[src/rtl/sync_fifo_rd_port.sv]
// Read-side controller of the synchronous FIFO: owns the read pointer and prefetches
// the head entry into a registered valid/ready output stage.
module sync_fifo_rd_port #(
    parameter int MEM_DEPTH  = 8,
    parameter int DATA_WIDTH = 8,
    parameter int ADDR_WIDTH = $clog2(MEM_DEPTH)
) (
    input  logic                  clk,
    input  logic                  reset_n,
    input  logic [ADDR_WIDTH:0]   wr_ptr,
    input  logic [DATA_WIDTH-1:0] mem_rd_data,
    output logic [ADDR_WIDTH-1:0] rd_addr,
    output logic [ADDR_WIDTH:0]   rd_ptr,
    input  logic                  flush,
    output logic [DATA_WIDTH-1:0] m_data,
    output logic                  m_valid,
    input  logic                  m_ready,
    output logic                  empty,
    output logic [ADDR_WIDTH+1:0] count
);

    localparam logic [0:0]          ST_IDLE = 1'b0;
    localparam logic [0:0]          ST_HOLD = 1'b1;
    localparam logic [ADDR_WIDTH:0] PTR_ONE = 1;

    logic [ADDR_WIDTH:0]   rd_ptr_q, rd_ptr_d;
    logic [0:0]            state_q, state_d;
    logic [DATA_WIDTH-1:0] m_data_q, m_data_d;

    logic                  mem_empty;
    logic [ADDR_WIDTH:0]   mem_level;
    logic                  load;

    // Pointer difference is taken modulo 2^(ADDR_WIDTH+1), so a full memory reads as MEM_DEPTH.
    assign mem_empty = (wr_ptr == rd_ptr_q);
    assign mem_level = wr_ptr - rd_ptr_q;
    assign load      = ((state_q == ST_IDLE) || m_ready) && !mem_empty;

    always_comb begin
        rd_ptr_d = rd_ptr_q;
        state_d  = state_q;
        m_data_d = m_data_q;
        if (flush) begin
            rd_ptr_d = wr_ptr;
            state_d  = ST_IDLE;
        end else if (load) begin
            rd_ptr_d = rd_ptr_q + PTR_ONE;
            state_d  = ST_HOLD;
            m_data_d = mem_rd_data;
        end else if ((state_q == ST_HOLD) && m_ready) begin
            state_d  = ST_IDLE;
        end
    end

    always_ff @(posedge clk) begin
        if (!reset_n) begin
            rd_ptr_q <= '0;
            state_q  <= ST_IDLE;
            m_data_q <= '0;
        end else begin
            rd_ptr_q <= rd_ptr_d;
            state_q  <= state_d;
            m_data_q <= m_data_d;
        end
    end

    assign rd_ptr  = rd_ptr_q;
    assign rd_addr = rd_ptr_q[ADDR_WIDTH-1:0];
    assign m_data  = m_data_q;
    assign m_valid = (state_q == ST_HOLD);
    assign empty   = mem_empty && (state_q == ST_IDLE);
    assign count   = {1'b0, mem_level} + {{(ADDR_WIDTH+1){1'b0}}, state_q};

endmodule

[config.mk]
export PLATFORM = asap7
export DESIGN_NAME = sync_fifo_rd_port
export DESIGN_NICKNAME = d
export VERILOG_FILES = /design/src/rtl/sync_fifo_rd_port.sv
export SDC_FILE = /design/constraint.sdc
export NUM_CORES = 1
export LEC_CHECK = 0
export BUFFER_PORTS_ARGS = -buffer_cell BUFx2_ASAP7_75t_R
export CORE_MARGIN = 1.5
export CORE_UTILIZATION = 54
export CORNER = BC
export DETAILED_ROUTE_END_ITERATION = 7
export PLACE_DENSITY = 0.85
export SLEW_MARGIN = 20
export SYNTH_ARGS = -nofsm -noshare
export SYNTH_HDL_FRONTEND = slang
export SYNTH_SLANG_ARGS = --single-unit
[constraint.sdc]
# times in ps, capacitances in fF
create_clock -name clk -period 420 [get_ports clk]
set_input_delay 84 -clock clk [delete_from_list [all_inputs] [get_ports clk]]
set_output_delay 84 -clock clk [all_outputs]
set_load 3 [all_outputs]
; Yosys cells after proc, flatten, opt, wreduce, memory -nomap -nowiden
; Index checks and enable logic that the tools add are counted.
[op_classes]
n_bitwise = 3
n_reduce_logical = 9
n_addsub = 3
eq_ne = 1
mux = 4
[op_table]
columns = operator, count
row1 = 4-bit two-way mux, 2
row2 = 4-bit by 1-bit adder with 5-bit output, 1
row3 = "4-bit by 1-bit adder with 4-bit output, second input constant", 1
row4 = 4-bit equality test, 1
row5 = 2-bit nonzero test, 2
row6 = 4-bit subtractor, 1
row7 = 1-bit logical AND, 3
row8 = 1-bit NOT, 3
row9 = 1-bit two-way mux, 2
row10 = 2-bit AND reduction, 1
row11 = 2-bit OR reduction, 1
row12 = 1-bit logical NOT, 1
row13 = 1-bit logical OR, 1
[totals]
elab_cells = 23
out_inout_bits = 22
register_bits = 13

; Depth between registers and ports, before layout
; Gate-level depths: netlist of run 1.
[depth]
depth_word = 5
mapped_depth = 6
mapped_depth_nobuf = 5

; Worst setup path after synthesis of run 1
; No wires, ideal clock.
[synth_path]
path_type = input port to output port
startpoint = in wr_ptr[0]
endpoint = out count[3]
path_stages = 5
n_path_buf = 0
required_time_ps = 336.0
path_slack_ps = 121.5
t_arrival_ps = 214.5
path_cell_list = OR2x2 > FAx1 > OR3x1 > NOR2x1 > XOR2x2
[synth_between]
elab_chain_len = 2
[synth_lines]
columns = item, line_no
row1 = "start, declared", 10  ; input logic [ADDR_WIDTH:0] wr_ptr,
row2 = 4-bit subtractor, 36  ; assign mem_level = wr_ptr - rd_ptr_q;
row3 = 4-bit by 1-bit adder with 5-bit output, 72  ; assign count = {1'b0, mem_level} + {{(ADDR_WIDTH+1){1'b0}}, state_q};
row4 = "end, declared", 19  ; output logic [ADDR_WIDTH+1:0] count
; Every way passes these cells.

; Final worst setup path of run 1
; Same ends and word-level chain as after synthesis.

==> impl_metrics.json, run 1 <==
{
  "utilization_pct": 69.2,
  "pwr-share-clk_pct": 19.2,
  "initial_core_util_pct": 57.0,
  "cts_resized": 0,
  "syn_area_um2": 13.9,
  "postCtsHoldBufs": 0,
  "power_switching_uw": 48.8,
  "wl_per_cell_um": 1.71,
  "hold_path.class": "reg2reg",
  "p_comb_share_pct": 41.7,
  "max_freq_mhz": 2950,
  "ios": 38,
  "layout_common_cells": "BUFx2, INVx1, DFFHQNx1",
  "reg2reg_depth": 4,
  "dr.pass1.iters": 2,
  "track_usage_pct": 5.64,
  "hpwl_um": 237,
  "grt_pass1_wl_um": 487,
  "drtIter0Drc": 14,
  "synth_seq_cells": 13,
  "r2r-start": "rd_ptr[1]",
  "num_antenna_cells": 0,
  "h-tree-depth": 1,
  "wirelength_m2_um": 97,
  "p_per_area_mw_per_mm2": 8550,
  "grt_max_degree": 18,
  "yosysSeqAreaShare_pct": 27.3,
  "min_to": "m_data[6]",
  "worst_pin_slew_ps": 73.5,
  "worstPathMaxFanout": 5,
  "drc_errors": 0,
  "yosysUniqueCellTypes": 28,
  "synth.yosys.warnings": 1,
  "dp_slack_ps": 80.9,
  "min_from": "m_data[6]",
  "status": "finished clean",
  "maxSlewViolCount": 0,
  "regToRegSetupSlack_ps": 232,
  "min_period_ps": 338,
  "synth_top_area_share_pct": 27.3,
  "power_leakage_nw": 10.7,
  "drive_gt1_share_pct": 52.9,
  "place.gp.congestion": 0.530,
  "nFillCells": 144,
  "worstReg2RegEnd": "rd_ptr[2]",
  "overflow": 0,
  "wirelength_um": 297,
  "syn_to_final_growth_pct": 21.4,
  "avgSynthCellArea_um2": 0.128,
  "postCtsSetupBuffers": 0,
  "viasPerCell": 6.41,
  "route.m3.wl_um": 135,
  "synth_top_flop_cell": "DFFHQNx1",
  "async_flop_share_pct": 0,
  "finish.net_count": 156,
  "ant_nets": 0,
  "die_area_um2": 65.2,
  "final_common_cell": "BUFx2",
  "fp.dieH_um": 8.08,
  "whs_path_depth": 2,
  "end_kind": "primary output",
  "timing.hold.ws_ps": 51.9,
  "cts_buffers": 3,
  "hold_violations": 0,
  "synth_top_area_cell": "DFFHQNx1",
  "clockBufferDepth": 2,
  "period_share_pct": 80.6,
  "cp.arrival_ps": 254,
  "maxCapViolations": 0,
  "cts_tree": "built",
  "wl_m4_um": 41,
  "grt_pass1_vias": 1058,
  "slew_headroom_pct": 77.0,
  "synth_fp_nets": 126,
  "die_w_um": 8.08,
  "ir_drop_mv": 2.94,
  "fin_ws_ps": 81.6,
  "synthTopCellsByArea": "DFFHQNx1, OA211x2, XNOR2x2",
  "cp.required_ps": 336,
  "clkTransAtPathRegs_ps": 17,
  "worstSetupPathType": "in2out",
  "insertion_delay_ps": 31,
  "clock_sinks": 13,
  "cp-start-kind": "primary input",
  "cts-root-buf": "BUFx2",
  "port_buffers": 37,
  "fin_setup_tns_ps": 0,
  "core-area_um2": 24.4,
  "netSwitchingFraction_pct": 33.8,
  "p_seq_share_pct": 39.0,
  "vias": 1116,
  "setup_viol": 0,
  "p_int_uw": 95.6,
  "skew_ps": 1.81,
  "syn_inst": 109,
  "fp-row-count": 18,
  "rsz0062_at_grt": "no"
}
layout make-up:
type / count / area (µm²) / share of cell area (%)
timing repair buffer: 37 / 2.70 / 16.0
sequential: 13 / 3.79 / 22.5
inverter: 14 / 0.612 / 3.63
tap: 36 / 1.05 / 6.22
multi-input combinational: 70 / 8.44 / 50.0
clock buffer: 4 / 0.292 / 1.73
cells by family (layout without fill, tap and decap cells):
family | Yosys count | after routing | share of synthesized area (%)
flip-flops | 13 | 13 | 27.3
adder cells (fa/ha/maj) | 1 | 1 | 1.47
AND/OR/NAND/NOR | 34 | 34 | 23.4
AO/OA/AOI/OAI | 21 | 21 | 19.2
buffers and inverters | 26 | 55 | 12.1
XOR/XNOR | 14 | 14 | 16.7
worst max-delay path by stage:
stage | from | end | slack (ps) | depth (start not counted)
floorplan | wr_ptr[0] | count[3] | 121 | 5
global placement | wr_ptr[0] | count[3] | 85 | 7
detailed placement | wr_ptr[0] | count[3] | 81 | 7
CTS | wr_ptr[0] | count[3] | 81 | 7
global route | wr_ptr[0] | count[3] | 73 | 7
finish | wr_ptr[0] | count[3] | 82 | 7
Yosys cell counts (3+ instances only):
master / count
INVx1: 14
DFFHQNx1: 13
OA211x2: 11
OR4x1: 9
BUFx2: 7
XNOR2x2: 6
AND2x2: 4
AND3x1: 4
OR3x1: 4
AND5x1: 3
AOI211x1: 3
BUFx3: 3
NOR2x1: 3
OA21x2: 3
XOR2x1: 3
XOR2x2: 3
power groups by stage:
| stage | logic (mW) | clock network (mW) | registers, mW |
|---|---|---|---|
| floorplan | 0.0502 | 0 | 0.0548 |
| global placement | 0.0600 | 0 | 0.0578 |
| detailed placement | 0.0606 | 0 | 0.0579 |
| CTS | 0.0608 | 0.0278 | 0.0563 |
| global route | 0.0629 | 0.0299 | 0.0565 |
| finish | 0.0602 | 0.0278 | 0.0563 |
routing by layer:
| layer | up-vias | share of wire [%] | track usage [%] |
|---|---|---|---|
| M1 | 425 | - | - |
| M2 | 563 | 33 | 10.8 |
| M3 | 105 | 45 | 10.7 |
| M4 | 23 | 14 | 3.66 |
| M5 | 0 | 7.4 | 2.58 |
| M6 | 0 | 0 | 0 |
| M7 | - | 0 | 0 |
stage by stage:
| step | total power, mW | instances | cell area [µm²] |
|---|---|---|---|
| finish | 0.144 | 174 | 16.9 |
| global route | 0.149 | 174 | 16.9 |
| CTS | 0.145 | 174 | 16.9 |
| detailed placement | 0.118 | 170 | 16.6 |
| global placement | 0.118 | 170 | 16.6 |
| floorplan | 0.105 | 109 | 13.9 |
sequential cells by signal, summed over array words and instances (netlist names):
signal   flops
m_data       8
rd_ptr       4
m_valid      1
worst max-delay path, cell delays in order:
cell	delay, ps
BUFx2	17
OR2x2	20
FAx1	45
OR3x1	34
NOR2x1	12
XOR2x2	24
BUFx2	16
(Power assumes the default switching activity.)
==> inputs of run 2 (changes only) <==
Settings changed: CORE_UTILIZATION 54 to 46, PLACE_DENSITY 0.85 to 0.77.
Clock period 420 ps to 280 ps, I/O delays scaled along.
==> impl_metrics.json, run 2 (synthesized netlist as in run 1, its figures left out) <==
{
  "status": "finished clean",
  "final_common_cell": "BUFx2",
  "setup_viol": 0,
  "cts_resized": 0,
  "grt_pass1_vias": 1079,
  "p_per_area_mw_per_mm2": 12700,
  "drtIter0Drc": 51,
  "skew_ps": 1.97,
  "instances_no_fill": 181,
  "ios": 38,
  "fp.dieH_um": 8.50,
  "h-tree-depth": 1,
  "cp.arrival_ps": 212,
  "drive_gt1_share_pct": 54.5,
  "r2r-start": "rd_ptr[1]",
  "cp.required_ps": 224,
  "hold_violations": 0,
  "power_leakage_nw": 11.2,
  "clock_sinks": 13,
  "num_antenna_cells": 0,
  "overflow": 0,
  "cts_tree": "built",
  "fin_area_um2": 17.4,
  "cts-root-buf": "BUFx2",
  "initial_core_util_pct": 49.7,
  "dp_slack_ps": 16.7,
  "min_from": "m_data[6]",
  "dpl_cell_area_um2": 17.1,
  "cp-start-kind": "flop",
  "postCtsHoldBufs": 0,
  "port_buffers": 37,
  "min_period_ps": 268,
  "crit_start": "rd_ptr[0]",
  "cts_buffers": 3,
  "utilization_pct": 62.1,
  "viasPerCell": 6.12,
  "regToRegSetupSlack_ps": 95,
  "rsz0062_at_grt": "no",
  "maxCapViolations": 0,
  "place.gp.congestion": 0.519,
  "worstPathMaxFanout": 3,
  "track_usage_pct": 5.18,
  "die_area_um2": 72.2,
  "total_power_uw": 220,
  "fp-row-count": 19,
  "postCtsSetupBuffers": 0,
  "wirelength_um": 292,
  "largest_register_ffs": 8,
  "hold_path.class": "reg2reg",
  "core-area_um2": 28.0,
  "die_w_um": 8.50,
  "clockBufferDepth": 2,
  "worst_pin_slew_ps": 62.5,
  "timing.hold.ws_ps": 51.8,
  "syn_to_final_growth_pct": 25.0,
  "grt_max_degree": 18,
  "nFillCells": 155,
  "end_kind": "primary output",
  "dp.cells": 177,
  "slew_headroom_pct": 80.5,
  "period_share_pct": 95.8,
  "ant_nets": 0,
  "worstSetupPathType": "reg2out",
  "maxSlewViolCount": 0,
  "drc_errors": 0,
  "insertion_delay_ps": 31,
  "layout_common_cells": "BUFx2, INVx1, DFFHQNx1",
  "vias": 1108,
  "dr.pass1.iters": 2,
  "hpwl_um": 233,
  "max_freq_mhz": 3730,
  "grt_pass1_wl_um": 474,
  "wl_per_cell_um": 1.61,
  "fin_ws_ps": 11.9,
  "ir_drop_mv": 5.35,
  "finish.net_count": 161,
  "clkTransAtPathRegs_ps": 18,
  "seqCellArea_um2": 3.79,
  "fin_setup_tns_ps": 0,
  "multi_input_area_um2": 8.44
}
[run 2: cell count changes in the layout (fill, tap and decap cells not counted)]
cell,delta
BUFx3,+5
[run 2: path summary, 6_finish.rpt]
path	endpoint	depth (start not counted)
max	count[3]	6
min	m_data[6]	2
max reg2reg	rd_ptr[2]	6
min reg2reg	m_data[6]	2
[run 2: layout make-up]
class | count | area share (%)
timing repair buffer | 42 | 18.0
inverter | 14 | 3.52
tap | 38 | 6.38
multi-input combinational | 70 | 48.6
clock buffer | 4 | 1.68
sequential | 13 | 21.8
[run 2: routing by layer]
metal  track usage, %  part of all wire (%)  wire length [µm]  vias to the layer above
M1                  -                     -                 -                      435
M2               10.9                    36               105                      567
M3               9.12                    43               125                       83
M4               3.23                    14                40                       23
M5               2.39                   7.2                21                        0
M6                  0                     0                 0                        0
M7                  0                     0                 0                        -
[run 2: report_power, final]
| group | leakage, nW | total [mW] | switching, mW | internal [mW] |
|---|---|---|---|---|
| Sequential | 2.09 | 0.0820 | 0.00449 | 0.0775 |
| Combinational | 8.89 | 0.0964 | 0.0464 | 0.0500 |
| Clock | 0.174 | 0.0417 | 0.0227 | 0.0190 |
[run 2: critical path, stage by stage, from the launching register on]
cell      delay (ps)
DFFHQNx1          40
OR2x2             20
FAx1              37
OR3x1             31
NOR2x1            12
XOR2x2            25
BUFx2             16
